`config.mk`:
```
export PLATFORM = asap7
export DESIGN_NAME = fetch_stage
export DESIGN_NICKNAME = d
export VERILOG_FILES = /design/src/rtl/fetch_stage.sv
export SDC_FILE = /design/constraint.sdc
export NUM_CORES = 1
export LEC_CHECK = 0
export BUFFER_PORTS_ARGS = -buffer_cell BUFx4_ASAP7_75t_R
export CAP_MARGIN = 0
export CORE_MARGIN = 1
export CORE_UTILIZATION = 62
export CORNER = TC
export CTS_CLUSTER_DIAMETER = 20
export DETAILED_ROUTE_END_ITERATION = 12
export GPL_TIMING_DRIVEN = 0
export HOLD_SLACK_MARGIN = 10.0
export PLACE_DENSITY = 0.93
export REMOVE_ABC_BUFFERS = 1
export SLEW_MARGIN = 30
export SYNTH_ARGS = -nofsm -noshare
export SYNTH_HDL_FRONTEND = slang
export SYNTH_SLANG_ARGS = --single-unit
```
`constraint.sdc`:
```
# times in ps, capacitances in fF
create_clock -name clk -period 500 [get_ports clk]
set_input_delay 75 -clock clk [delete_from_list [all_inputs] [get_ports clk]]
set_output_delay 75 -clock clk [all_outputs]
set_load 3 [all_outputs]
```
`src/rtl/fetch_stage.sv`:
```
// rtl/fetch_stage.sv - instruction fetch stage with single-outstanding imem handshake
// Holds the PC, fetches one word at a time and parks a stalled word in a hold buffer.
module fetch_stage #(
   parameter logic [31:0] RESET_PC = 32'h0000_0000,
   parameter logic [31:0] PC_STEP  = 32'd4,
   parameter logic [31:0] NOP_WORD = 32'h0000_0000
) (
   input  logic        clk,
   input  logic        rst,
   input  logic        stall,
   input  logic        branch_taken,
   input  logic [31:0] branch_target,
   output logic        imem_req,
   output logic [31:0] imem_addr,
   input  logic [31:0] imem_rdata,
   input  logic        imem_ready,
   output logic [31:0] pc_out,
   output logic [31:0] instruction,
   output logic        fetch_valid
);

   typedef enum logic [1:0] {IDLE, FETCH, HOLD} state_t;

   state_t      state_q, state_d;
   logic [31:0] pc_q, pc_d;
   logic [31:0] hold_instr_q, hold_instr_d;
   logic [31:0] hold_pc_q, hold_pc_d;
   logic [31:0] pc_out_d, instr_d;
   logic        valid_d;

   assign imem_addr = pc_q;

   always_ff @(posedge clk or negedge rst) begin
      if (!rst) begin
         state_q      <= IDLE;
         pc_q         <= RESET_PC;
         hold_instr_q <= NOP_WORD;
         hold_pc_q    <= 32'h0;
         pc_out       <= 32'h0;
         instruction  <= NOP_WORD;
         fetch_valid  <= 1'b0;
      end else begin
         state_q      <= state_d;
         pc_q         <= pc_d;
         hold_instr_q <= hold_instr_d;
         hold_pc_q    <= hold_pc_d;
         pc_out       <= pc_out_d;
         instruction  <= instr_d;
         fetch_valid  <= valid_d;
      end
   end

   always_comb begin
      state_d      = state_q;
      pc_d         = pc_q;
      hold_instr_d = hold_instr_q;
      hold_pc_d    = hold_pc_q;
      pc_out_d     = pc_out;
      instr_d      = instruction;
      valid_d      = fetch_valid;
      imem_req     = 1'b0;

      case (state_q)
         IDLE: begin
            state_d = FETCH;
         end
         FETCH: begin
            imem_req = 1'b1;
            if (imem_ready) begin
               pc_d = pc_q + PC_STEP;
               if (stall) begin
                  hold_instr_d = imem_rdata;
                  hold_pc_d    = pc_q;
                  state_d      = HOLD;
               end else begin
                  instr_d  = imem_rdata;
                  pc_out_d = pc_q;
                  valid_d  = 1'b1;
               end
            end else if (!stall) begin
               instr_d = NOP_WORD;
               valid_d = 1'b0;
            end
         end
         HOLD: begin
            if (!stall) begin
               instr_d  = hold_instr_q;
               pc_out_d = hold_pc_q;
               valid_d  = 1'b1;
               state_d  = FETCH;
            end
         end
         default: begin
            state_d = IDLE;
         end
      endcase

      // Redirect wins over stall and discards any in-flight or parked word.
      if (branch_taken) begin
         pc_d    = {branch_target[31:2], 2'b00};
         instr_d = NOP_WORD;
         valid_d = 1'b0;
         state_d = FETCH;
      end
   end

endmodule

```
`asap7_excerpts/config.mk`:
```
# From asap7/config.mk (excerpt)
# A value set with ?= is a default, which the design's own settings replace.
export DONT_USE_CELLS          = *x1p*_ASAP7* *xp*_ASAP7*
export DONT_USE_CELLS          += SDF* ICG*
export MIN_ROUTING_LAYER       ?= M2
export MIN_CLK_ROUTING_LAYER   ?= M4
export MAX_ROUTING_LAYER       ?= M7
```
`asap7_excerpts/tech.lef`:
```
# From asap7/lef/asap7_tech_1x_201209.lef (excerpt)
LAYER M1
  TYPE ROUTING ;
  DIRECTION VERTICAL ;
  PITCH 0.036 ;
  WIDTH 0.018 ;
END M1
LAYER M2
  TYPE ROUTING ;
  DIRECTION HORIZONTAL ;
  WIDTH 0.018 ;
  PITCH 0.045 0.036 ;
END M2
LAYER M3
  TYPE ROUTING ;
  DIRECTION VERTICAL ;
  PITCH 0.036 ;
  WIDTH 0.018 ;
END M3
LAYER M4
  TYPE ROUTING ;
  DIRECTION HORIZONTAL ;
  PITCH 0.048 ;
  WIDTH 0.024 ;
END M4
LAYER M5
  TYPE ROUTING ;
  DIRECTION VERTICAL ;
  PITCH 0.048 ;
  WIDTH 0.024 ;
END M5
LAYER M6
  TYPE ROUTING ;
  DIRECTION HORIZONTAL ;
  PITCH 0.064 ;
  WIDTH 0.032 ;
END M6
LAYER M7
  TYPE ROUTING ;
  DIRECTION VERTICAL ;
  PITCH 0.064 ;
  WIDTH 0.032 ;
  TYPE ROUTING ;
  DIRECTION VERTICAL ;
END M7
# From asap7/lef/asap7sc7p5t_28_R_1x_220121a.lef (excerpt)
SITE asap7sc7p5t
  CLASS CORE ;
  SIZE 0.054 BY 0.270 ;
END asap7sc7p5t
```
`asap7_excerpts/setRC.tcl`:
```
# From asap7/setRC.tcl (excerpt)
# Resistance in kohm and capacitance in fF, per um of wire. Final timing uses extracted values instead.
set_layer_rc -layer M2 -resistance 4.62311E-02 -capacitance 1.84542E-01
set_layer_rc -layer M3 -resistance 3.63251E-02 -capacitance 1.53955E-01
set_layer_rc -layer M4 -resistance 2.03083E-02 -capacitance 1.89434E-01
set_layer_rc -layer M5 -resistance 1.93005E-02 -capacitance 1.71593E-01
set_layer_rc -layer M6 -resistance 1.18619E-02 -capacitance 1.76146E-01
set_layer_rc -layer M7 -resistance 1.25311E-02 -capacitance 1.47030E-01
set_wire_rc -signal -resistance 3.23151E-02 -capacitance 1.73323E-01
set_wire_rc -clock -resistance 5.13971E-02 -capacitance 1.44549E-01
```
`asap7_excerpts/cells.lib`:
```
/* An excerpt, not the whole library; the values are those that the flow read. Cells: for some kinds
   of gate, the type with the most total area after synthesis. Some cells of the worst setup path
   after synthesis are included. Delay tables are given for some arcs of that path, cut to the rows
   and columns near its slews and loads. Where several tables fit an arc's edges, the slowest sets
   its delay; tables that set no delay on this path are left out. The other tables are samples, cut
   to their first index points. All files have the units and conditions of the first. Other cells,
   attributes and tables are omitted. */
/* asap7/lib/NLDM/asap7sc7p5t_AO_RVT_TT_nldm_211120.lib.gz */
library (asap7sc7p5t_AO_RVT_TT_nldm_211120) {
  delay_model : table_lookup;
  capacitive_load_unit (1,ff);
  leakage_power_unit : "1pW";
  time_unit : "1ps";
  voltage_unit : "1V";
  input_threshold_pct_fall : 50;
  input_threshold_pct_rise : 50;
  nom_temperature : 25;
  nom_voltage : 0.7;
  output_threshold_pct_fall : 50;
  output_threshold_pct_rise : 50;
  slew_lower_threshold_pct_fall : 10;
  slew_lower_threshold_pct_rise : 10;
  slew_upper_threshold_pct_fall : 90;
  slew_upper_threshold_pct_rise : 90;
  operating_conditions (PVT_0P7V_25C) {
    process : 1;
    temperature : 25;
    voltage : 0.7;
  }
  power_lut_template (power_template_7x7_x1) {
    variable_1 : input_transition_time;
    variable_2 : total_output_net_capacitance;
  }
  cell (AO21x1_ASAP7_75t_R) {
    area : 0.08748;
    leakage_power () {
      value : 121.333;
    }
    pin (Y) {
      direction : output;
      function : "(A1 * A2) + (B)";
      internal_power () {
        related_pin : "B";
        when : "(!A1 * !A2)";
        rise_power (power_template_7x7_x1) {
          index_1 ("5, 10");
          index_2 ("0.72, 1.44, 2.88");
          values ( \
            "0.101072, 0.105126, 0.108445", \
            "0.096912, 0.100737, 0.104178" \
          );
        }
      }
    }
    pin (A1) {
      direction : input;
      capacitance : 0.556025;
    }
    pin (A2) {
      direction : input;
      capacitance : 0.57002;
    }
    pin (B) {
      direction : input;
      capacitance : 0.570737;
    }
  }
}
/* asap7/lib/NLDM/asap7sc7p5t_INVBUF_RVT_TT_nldm_220122.lib.gz */
library (asap7sc7p5t_INVBUF_RVT_TT_nldm_211120) {
  lu_table_template (delay_template_7x7_x1) {
    variable_1 : input_net_transition;
    variable_2 : total_output_net_capacitance;
  }
  cell (BUFx6f_ASAP7_75t_R) {
    area : 0.1458;
    pin (Y) {
      direction : output;
      function : "A";
      timing () {
        related_pin : "A";
        timing_sense : positive_unate;
        timing_type : combinational;
        cell_fall (delay_template_7x7_x1) {
          index_1 ("10, 20, 40");
          index_2 ("2.88, 5.76");
          values ( \
            "17.6858, 19.9362", \
            "21.2604, 23.4789", \
            "27.2737, 29.6023" \
          );
        }
      }
    }
    pin (A) {
      direction : input;
      capacitance : 1.20287;
    }
  }
}
/* asap7/lib/NLDM/asap7sc7p5t_OA_RVT_TT_nldm_211120.lib.gz */
library (asap7sc7p5t_OA_RVT_TT_nldm_211120) {
  lu_table_template (delay_template_7x7_x1) {
    variable_1 : input_net_transition;
    variable_2 : total_output_net_capacitance;
  }
  cell (OA21x2_ASAP7_75t_R) {
    area : 0.10206;
    leakage_power () {
      value : 177.822;
    }
    pin (Y) {
      direction : output;
      function : "(A1 * B) + (A2 * B)";
    }
    pin (A1) {
      direction : input;
      capacitance : 0.554684;
    }
    pin (A2) {
      direction : input;
      capacitance : 0.584891;
    }
    pin (B) {
      direction : input;
      capacitance : 0.572654;
    }
  }
  cell (OAI22x1_ASAP7_75t_R) {
    area : 0.1458;
    pin (Y) {
      direction : output;
      function : "(!A1 * !A2) + (!B1 * !B2)";
      timing () {
        related_pin : "B1";
        timing_sense : negative_unate;
        timing_type : combinational;
        when : "(A1 * A2 * !B2)";
        cell_rise (delay_template_7x7_x1) {
          index_1 ("5, 10");
          index_2 ("0.72, 1.44, 2.88");
          values ( \
            "12.1589, 14.997, 20.6218", \
            "13.4976, 16.3431, 21.9972" \
          );
        }
      }
    }
    pin (A1) {
      direction : input;
      capacitance : 1.07027;
    }
    pin (A2) {
      direction : input;
      capacitance : 1.2082;
    }
    pin (B1) {
      direction : input;
      capacitance : 0.978748;
    }
    pin (B2) {
      direction : input;
      capacitance : 1.12179;
    }
  }
}
/* asap7/lib/NLDM/asap7sc7p5t_SEQ_RVT_TT_nldm_220123.lib */
library (asap7sc7p5t_SEQ_RVT_TT_nldm_220123) {
  lu_table_template (delay_template_7x7) {
    variable_1 : input_net_transition;
    variable_2 : total_output_net_capacitance;
  }
  power_lut_template (passive_power_template_7x1) {
    variable_1 : input_transition_time;
  }
  cell (DFFASRHQNx1_ASAP7_75t_R) {
    area : 0.37908;
    leakage_power () {
      value : 288.555;
    }
    pin (QN) {
      direction : output;
      function : "IQN";
      timing () {
        related_pin : "CLK";
        timing_sense : non_unate;
        timing_type : rising_edge;
        cell_fall (delay_template_7x7) {
          index_1 ("5, 10");
          index_2 ("1.44, 2.88, 5.76");
          values ( \
            "58.133, 67.2161, 80.6453", \
            "59.8579, 68.9454, 82.3745" \
          );
        }
      }
    }
    pin (CLK) {
      direction : input;
      capacitance : 0.462899;
      internal_power () {
        when : "(!D * !RESETN * !SETN * !QN)";
        rise_power (passive_power_template_7x1) {
          index_1 ("5, 10");
          values ( \
            "0.267014, 0.264108" \
          );
        }
      }
    }
    pin (D) {
      direction : input;
      capacitance : 0.561679;
    }
    pin (RESETN) {
      direction : input;
      capacitance : 0.73979;
    }
    pin (SETN) {
      direction : input;
      capacitance : 1.07945;
    }
    ff (IQN,IQNN) {
      clear : "!SETN";
      clocked_on : "CLK";
      next_state : "!D";
      preset : "!RESETN";
    }
  }
}
/* asap7/lib/NLDM/asap7sc7p5t_SIMPLE_RVT_TT_nldm_211120.lib.gz */
library (asap7sc7p5t_SIMPLE_RVT_TT_nldm_211120) {
  lu_table_template (delay_template_7x7_x1) {
    variable_1 : input_net_transition;
    variable_2 : total_output_net_capacitance;
  }
  cell (AND2x2_ASAP7_75t_R) {
    area : 0.08748;
    pin (Y) {
      direction : output;
      function : "(A * B)";
      timing () {
        related_pin : "B";
        timing_sense : positive_unate;
        timing_type : combinational;
        cell_fall (delay_template_7x7_x1) {
          index_1 ("5, 10, 20");
          index_2 ("1.44, 2.88, 5.76");
          values ( \
            "19.0076, 22.1021, 27.4", \
            "20.6979, 23.8095, 29.1045", \
            "24.3725, 27.4639, 32.7735" \
          );
        }
      }
    }
    pin (A) {
      direction : input;
      capacitance : 0.483326;
    }
    pin (B) {
      direction : input;
      capacitance : 0.526322;
    }
  }
  cell (NAND2x1_ASAP7_75t_R) {
    area : 0.08748;
    leakage_power () {
      value : 91.2355;
    }
    pin (Y) {
      direction : output;
      function : "(!A) + (!B)";
    }
    pin (A) {
      direction : input;
      capacitance : 0.990183;
    }
    pin (B) {
      direction : input;
      capacitance : 0.990331;
    }
  }
  cell (OR3x2_ASAP7_75t_R) {
    area : 0.10206;
    pin (Y) {
      direction : output;
      function : "(A) + (B) + (C)";
      timing () {
        related_pin : "A";
        timing_sense : positive_unate;
        timing_type : combinational;
        cell_fall (delay_template_7x7_x1) {
          index_1 ("10, 20, 40");
          index_2 ("1.44, 2.88");
          values ( \
            "33.7631, 37.9103", \
            "36.3587, 40.5017", \
            "42.4764, 46.6006" \
          );
        }
      }
    }
    pin (A) {
      direction : input;
      capacitance : 0.59146;
    }
    pin (B) {
      direction : input;
      capacitance : 0.551112;
    }
    pin (C) {
      direction : input;
      capacitance : 0.58047;
    }
  }
  cell (OR4x2_ASAP7_75t_R) {
    area : 0.11664;
    pin (Y) {
      direction : output;
      function : "(A) + (B) + (C) + (D)";
      timing () {
        related_pin : "C";
        timing_sense : positive_unate;
        timing_type : combinational;
        cell_fall (delay_template_7x7_x1) {
          index_1 ("40, 80");
          index_2 ("1.44, 2.88, 5.76");
          values ( \
            "51.6938, 56.399, 63.8025", \
            "58.6357, 63.4985, 71.0596" \
          );
        }
      }
    }
    pin (A) {
      direction : input;
      capacitance : 0.594252;
    }
    pin (B) {
      direction : input;
      capacitance : 0.551577;
    }
    pin (C) {
      direction : input;
      capacitance : 0.548324;
    }
    pin (D) {
      direction : input;
      capacitance : 0.565738;
    }
  }
  cell (OR5x1_ASAP7_75t_R) {
    area : 0.11664;
    pin (Y) {
      direction : output;
      function : "(A) + (B) + (C) + (D) + (E)";
      timing () {
        related_pin : "D";
        timing_sense : positive_unate;
        timing_type : combinational;
        cell_fall (delay_template_7x7_x1) {
          index_1 ("10, 20, 40");
          index_2 ("0.72, 1.44, 2.88");
          values ( \
            "45.8259, 50.3696, 57.6235", \
            "47.8468, 52.3726, 59.6515", \
            "51.3961, 55.9351, 63.1926" \
          );
        }
      }
    }
    pin (A) {
      direction : input;
      capacitance : 0.516661;
    }
    pin (B) {
      direction : input;
      capacitance : 0.469667;
    }
    pin (C) {
      direction : input;
      capacitance : 0.468006;
    }
    pin (D) {
      direction : input;
      capacitance : 0.468636;
    }
    pin (E) {
      direction : input;
      capacitance : 0.505944;
    }
  }
}
```
# The excerpt's cells in the synthesized netlist
synth_cells_by_type:
  columns: ["lib_cell", "n", "total_area_um2"]
  rows:
  - ["DFFASRHQNx1", 157, 59.516]
  - ["AO21x1", 123, 10.760]
  - ["NAND2x1", 99, 8.661]
  - ["OA21x2", 62, 6.328]
  - ["AND2x2", 23, 2.012]
  - ["OR5x1", 10, 1.166]
  - ["OAI22x1", 2, 0.292]
  - ["OR4x2", 2, 0.233]
  - ["BUFx6f", 1, 0.146]
  - ["OR3x2", 1, 0.102]
  - ["types not in the excerpt (26)", 372, 32.266]
  - ["all cells", 852, 121.481]

# Slew, load and delay along the worst setup path after synthesis
# Ideal clock, no wire load.
synth_path_start:
  path_type: "reg-to-reg"
  launch_clock_arrival_ps: 0.0
synth_path_arcs:
  columns: ["lib_cell", "arc", "edge_in_out", "input_slew_ps", "fanout", "load_fF", "arc_delay_ps", "t_out_ps"]
  rows:
  - ["DFFASRHQNx1", "CLK->QN", "rise->fall", 0.0, 5, 3.17, 66.9, 66.9]
  - ["OR4x2", "C->Y", "fall->fall", 40.0, 7, 5.00, 61.9, 128.7]
  - ["OR3x2", "A->Y", "fall->fall", 30.0, 4, 2.78, 43.3, 172.0]
  - ["BUFx6f", "A->Y", "fall->fall", 19.3, 10, 5.73, 23.2, 195.2]
  - ["OR5x1", "D->Y", "fall->fall", 11.3, 2, 1.05, 48.2, 243.4]
  - ["AND2x2", "B->Y", "fall->fall", 18.9, 1, 0.98, 23.0, 266.3]
  - ["OAI22x1", "B1->Y", "fall->rise", 9.5, 1, 0.56, 12.7, 279.1]
synth_capture:
  arrival_time_ps: 279.1
  t_required_ps: 472.7
  path_slack_ps: 193.6

==> results.toml <==
[sta]
timing_hold_violations_final = 0
maxSlewHeadroom_pct = 54.1
finalMaxSlewViolations = 0
max_freq_mhz = 2110
worstMarginPinSlew_ps = 147
rsz0062_at_grt = "false"
finalCriticalPeriod_ps = 474
setup-violations-final = 0
fin_skew_ps = 5.18
finalCritPeriodShare_pct = 94.9
fin_setup_tns_ps = 0

[critical_path]
critPathKind = "register to register"
arrival_ps = 537
startpoint_type = "register"
path_buf_inv = 6
path_max_fanout = 36
crit_chain = "BUFx6f, BUFx6f, BUFx6f, INVx2, NAND2x1, AO21x2, BUFx12f, BUFx6f, AOI211x1, AO21x1"
endpoint_kind = "register"
cp_data_required_time_ps = 563
critPathMostFrequentCell = "BUFx6f"
r2r_slack_ps = 26
slowest_delay_ps = 81
critPathTopFamily = "buffers and inverters"
slowest_stage = "DFFASRHQNx1"

[placement]
dp_hpwl_mm = 1.88
place.gp.congestion = 0.549
port_buffers = 160
post-place-cells = 1244

[layout]
multiInputGateArea_um2 = 52.5
post-route-util_pct = 80.4
drive_gt1_share_pct = 29.4
areaGrowthSynthToFinish_pct = 27.0
n_antenna_cell = 0
stdcell_count = 1278
nets = 1233
final_common_cell = "BUFx4"
ff_latch_area_um2 = 59.5
fillCellCount = 836
mostFrequentLayoutCells = "BUFx4 (160), DFFASRHQNx1 (157), TIEHIx1 (157)"

[die]
die_area_um2 = 256
core-area_um2 = 192
io_pins = 167
start_util_pct = 63.3
die_h_um = 16.0
chipWidth_um = 16.0
rows = 51

[cts]
cts_tree = "built"
clockBufferDepth = 2
cts-root-buf = "BUFx4"
htreeDepth = 4
clk_latency_ps = 83
cts-buffers-inserted = 17
clock-sinks = 157
clk_pin_slew_ps = 16
cts_resized = 0

[pwr]
p_per_area_nw_per_um2 = 6510
ir_drop_uv = 2730
p_leak_nw = 112

[run]
cap_violations = 0

[global_routing]
grt_max_degree = 59
grt_pass1_wl_mm = 4.16
grtUsageTotal_pct = 12.3
grt_pass1_vias = 8397
grt_overflow = 0

[routing]
drt_iter0_markers = 280
via_per_inst = 7.13
num_vias = 9115
wl_per_cell_um = 2.03
drt-total-wl_mm = 2.60
ant_nets = 0
first_pass_iters = 4
remaining_drc_errors = 0

[status]
outcome = "finished clean"

[synthesis]
async_reset_ff_share_pct = 100
ys.flop_type = "DFFASRHQNx1"
synth_seq_cells = 157
yosys.cell_types.count = 36
synth_seq_area_share_pct = 49.0
synthCells = 852
synth_area_um2 = 121
ys.warnings.count = 1
syn_avg_cell_area_um2 = 0.143

[worst_hold_path]
hp-class = "primary input to register"
## stage by stage
stage          cell area, um2  worst slack (ps)  total power, W  hold WS [ps]
5_1_grt                   154              11.7         0.00103          12.4
3_5_place_dp              149              35.5        0.000701          69.8
3_3_place_gp              143              -426        0.000684          69.7
6_report                  154              25.6         0.00101          18.5
2_1_floorplan             124              -228        0.000593          53.8
4_1_cts                   154              31.8         0.00101          16.0
## metal layers
| metal | GRT usage (%) | up-vias | routed length (um) |
|---|---|---|---|
| M1 | - | 3285 | - |
| M2 | 27.8 | 4951 | 831 |
| M3 | 25.1 | 788 | 1320 |
| M4 | 4.37 | 91 | 377 |
| M5 | 2.97 | 0 | 73 |
| M6 | 0 | 0 | 0 |
| M7 | 0 | - | 0 |
## flip-flops by register name, summed over array words and instances, names as in the netlist
signal / flops
hold_instr_q: 32
pc_out: 30
instruction: 32
fetch_valid: 1
imem_addr: 30
hold_pc_q: 30
state_q: 2
## cell families after synthesis
family	share of synthesized area (%)
and+or+nand+nor	20.2
other	0.0720
AOI/OAI and AO/OA	20.8
DFF	49.0
xor gates and xnor gates	2.14
buffers and inverters	7.73
## synth_stat cells, drive strengths merged (6+ instances only)
| cell type | number | area share [%] |
|---|---|---|
| DFFASRHQN | 157 | 49 |
| AO21 | 123 | 8.9 |
| INV | 103 | 3.7 |
| NAND2 | 99 | 7.1 |
| BUF | 64 | 4.0 |
| OA21 | 62 | 5.2 |
| OR3 | 48 | 3.5 |
| AND3 | 37 | 2.7 |
| NOR2 | 36 | 2.6 |
| AOI211 | 32 | 4.6 |
| AND2 | 23 | 1.7 |
| XNOR2 | 15 | 2.0 |
| OR4 | 12 | 1.0 |
| OR5 | 11 | 1.1 |
| AO22 | 6 | 0.67 |
## repair_timing
action                    4_1_cts  5_1_grt
hold endpoints to repair       47        0
hold buffers                    3        0
setup buffers                   0        0
## report_power, final
group | switching, W | internal, W | leakage, nW
logic | 0.000141 | 0.000146 | 78.7
registers | 0.0000378 | 0.000373 | 27.2
clock network | 0.000143 | 0.000165 | 6.54
total | 0.000321 | 0.000684 | 112
## final timing paths
check,startpoint,end,depth (start not counted)
worst max-delay path,state_q[1],instruction[14],10
worst min-delay path,branch_target[6],imem_addr[6],2
worst max register to register,state_q[1],instruction[14],10
worst min register to register,instruction[12],instruction[12],2
max in group asynchronous,rst,imem_addr[16],5
min in group asynchronous,rst,instruction[8],3
## layout make-up
class | instances | area share (%)
well taps | 102 | 1.93
tie cells | 161 | 4.56
inverters | 103 | 2.95
clock inverters | 10 | 0.520
flip-flops and latches | 157 | 38.6
clock buffers | 21 | 2.50
repair buffers | 198 | 14.9
multi-input cells | 526 | 34.0
Note: power is estimated with default switching activity, not from simulation.
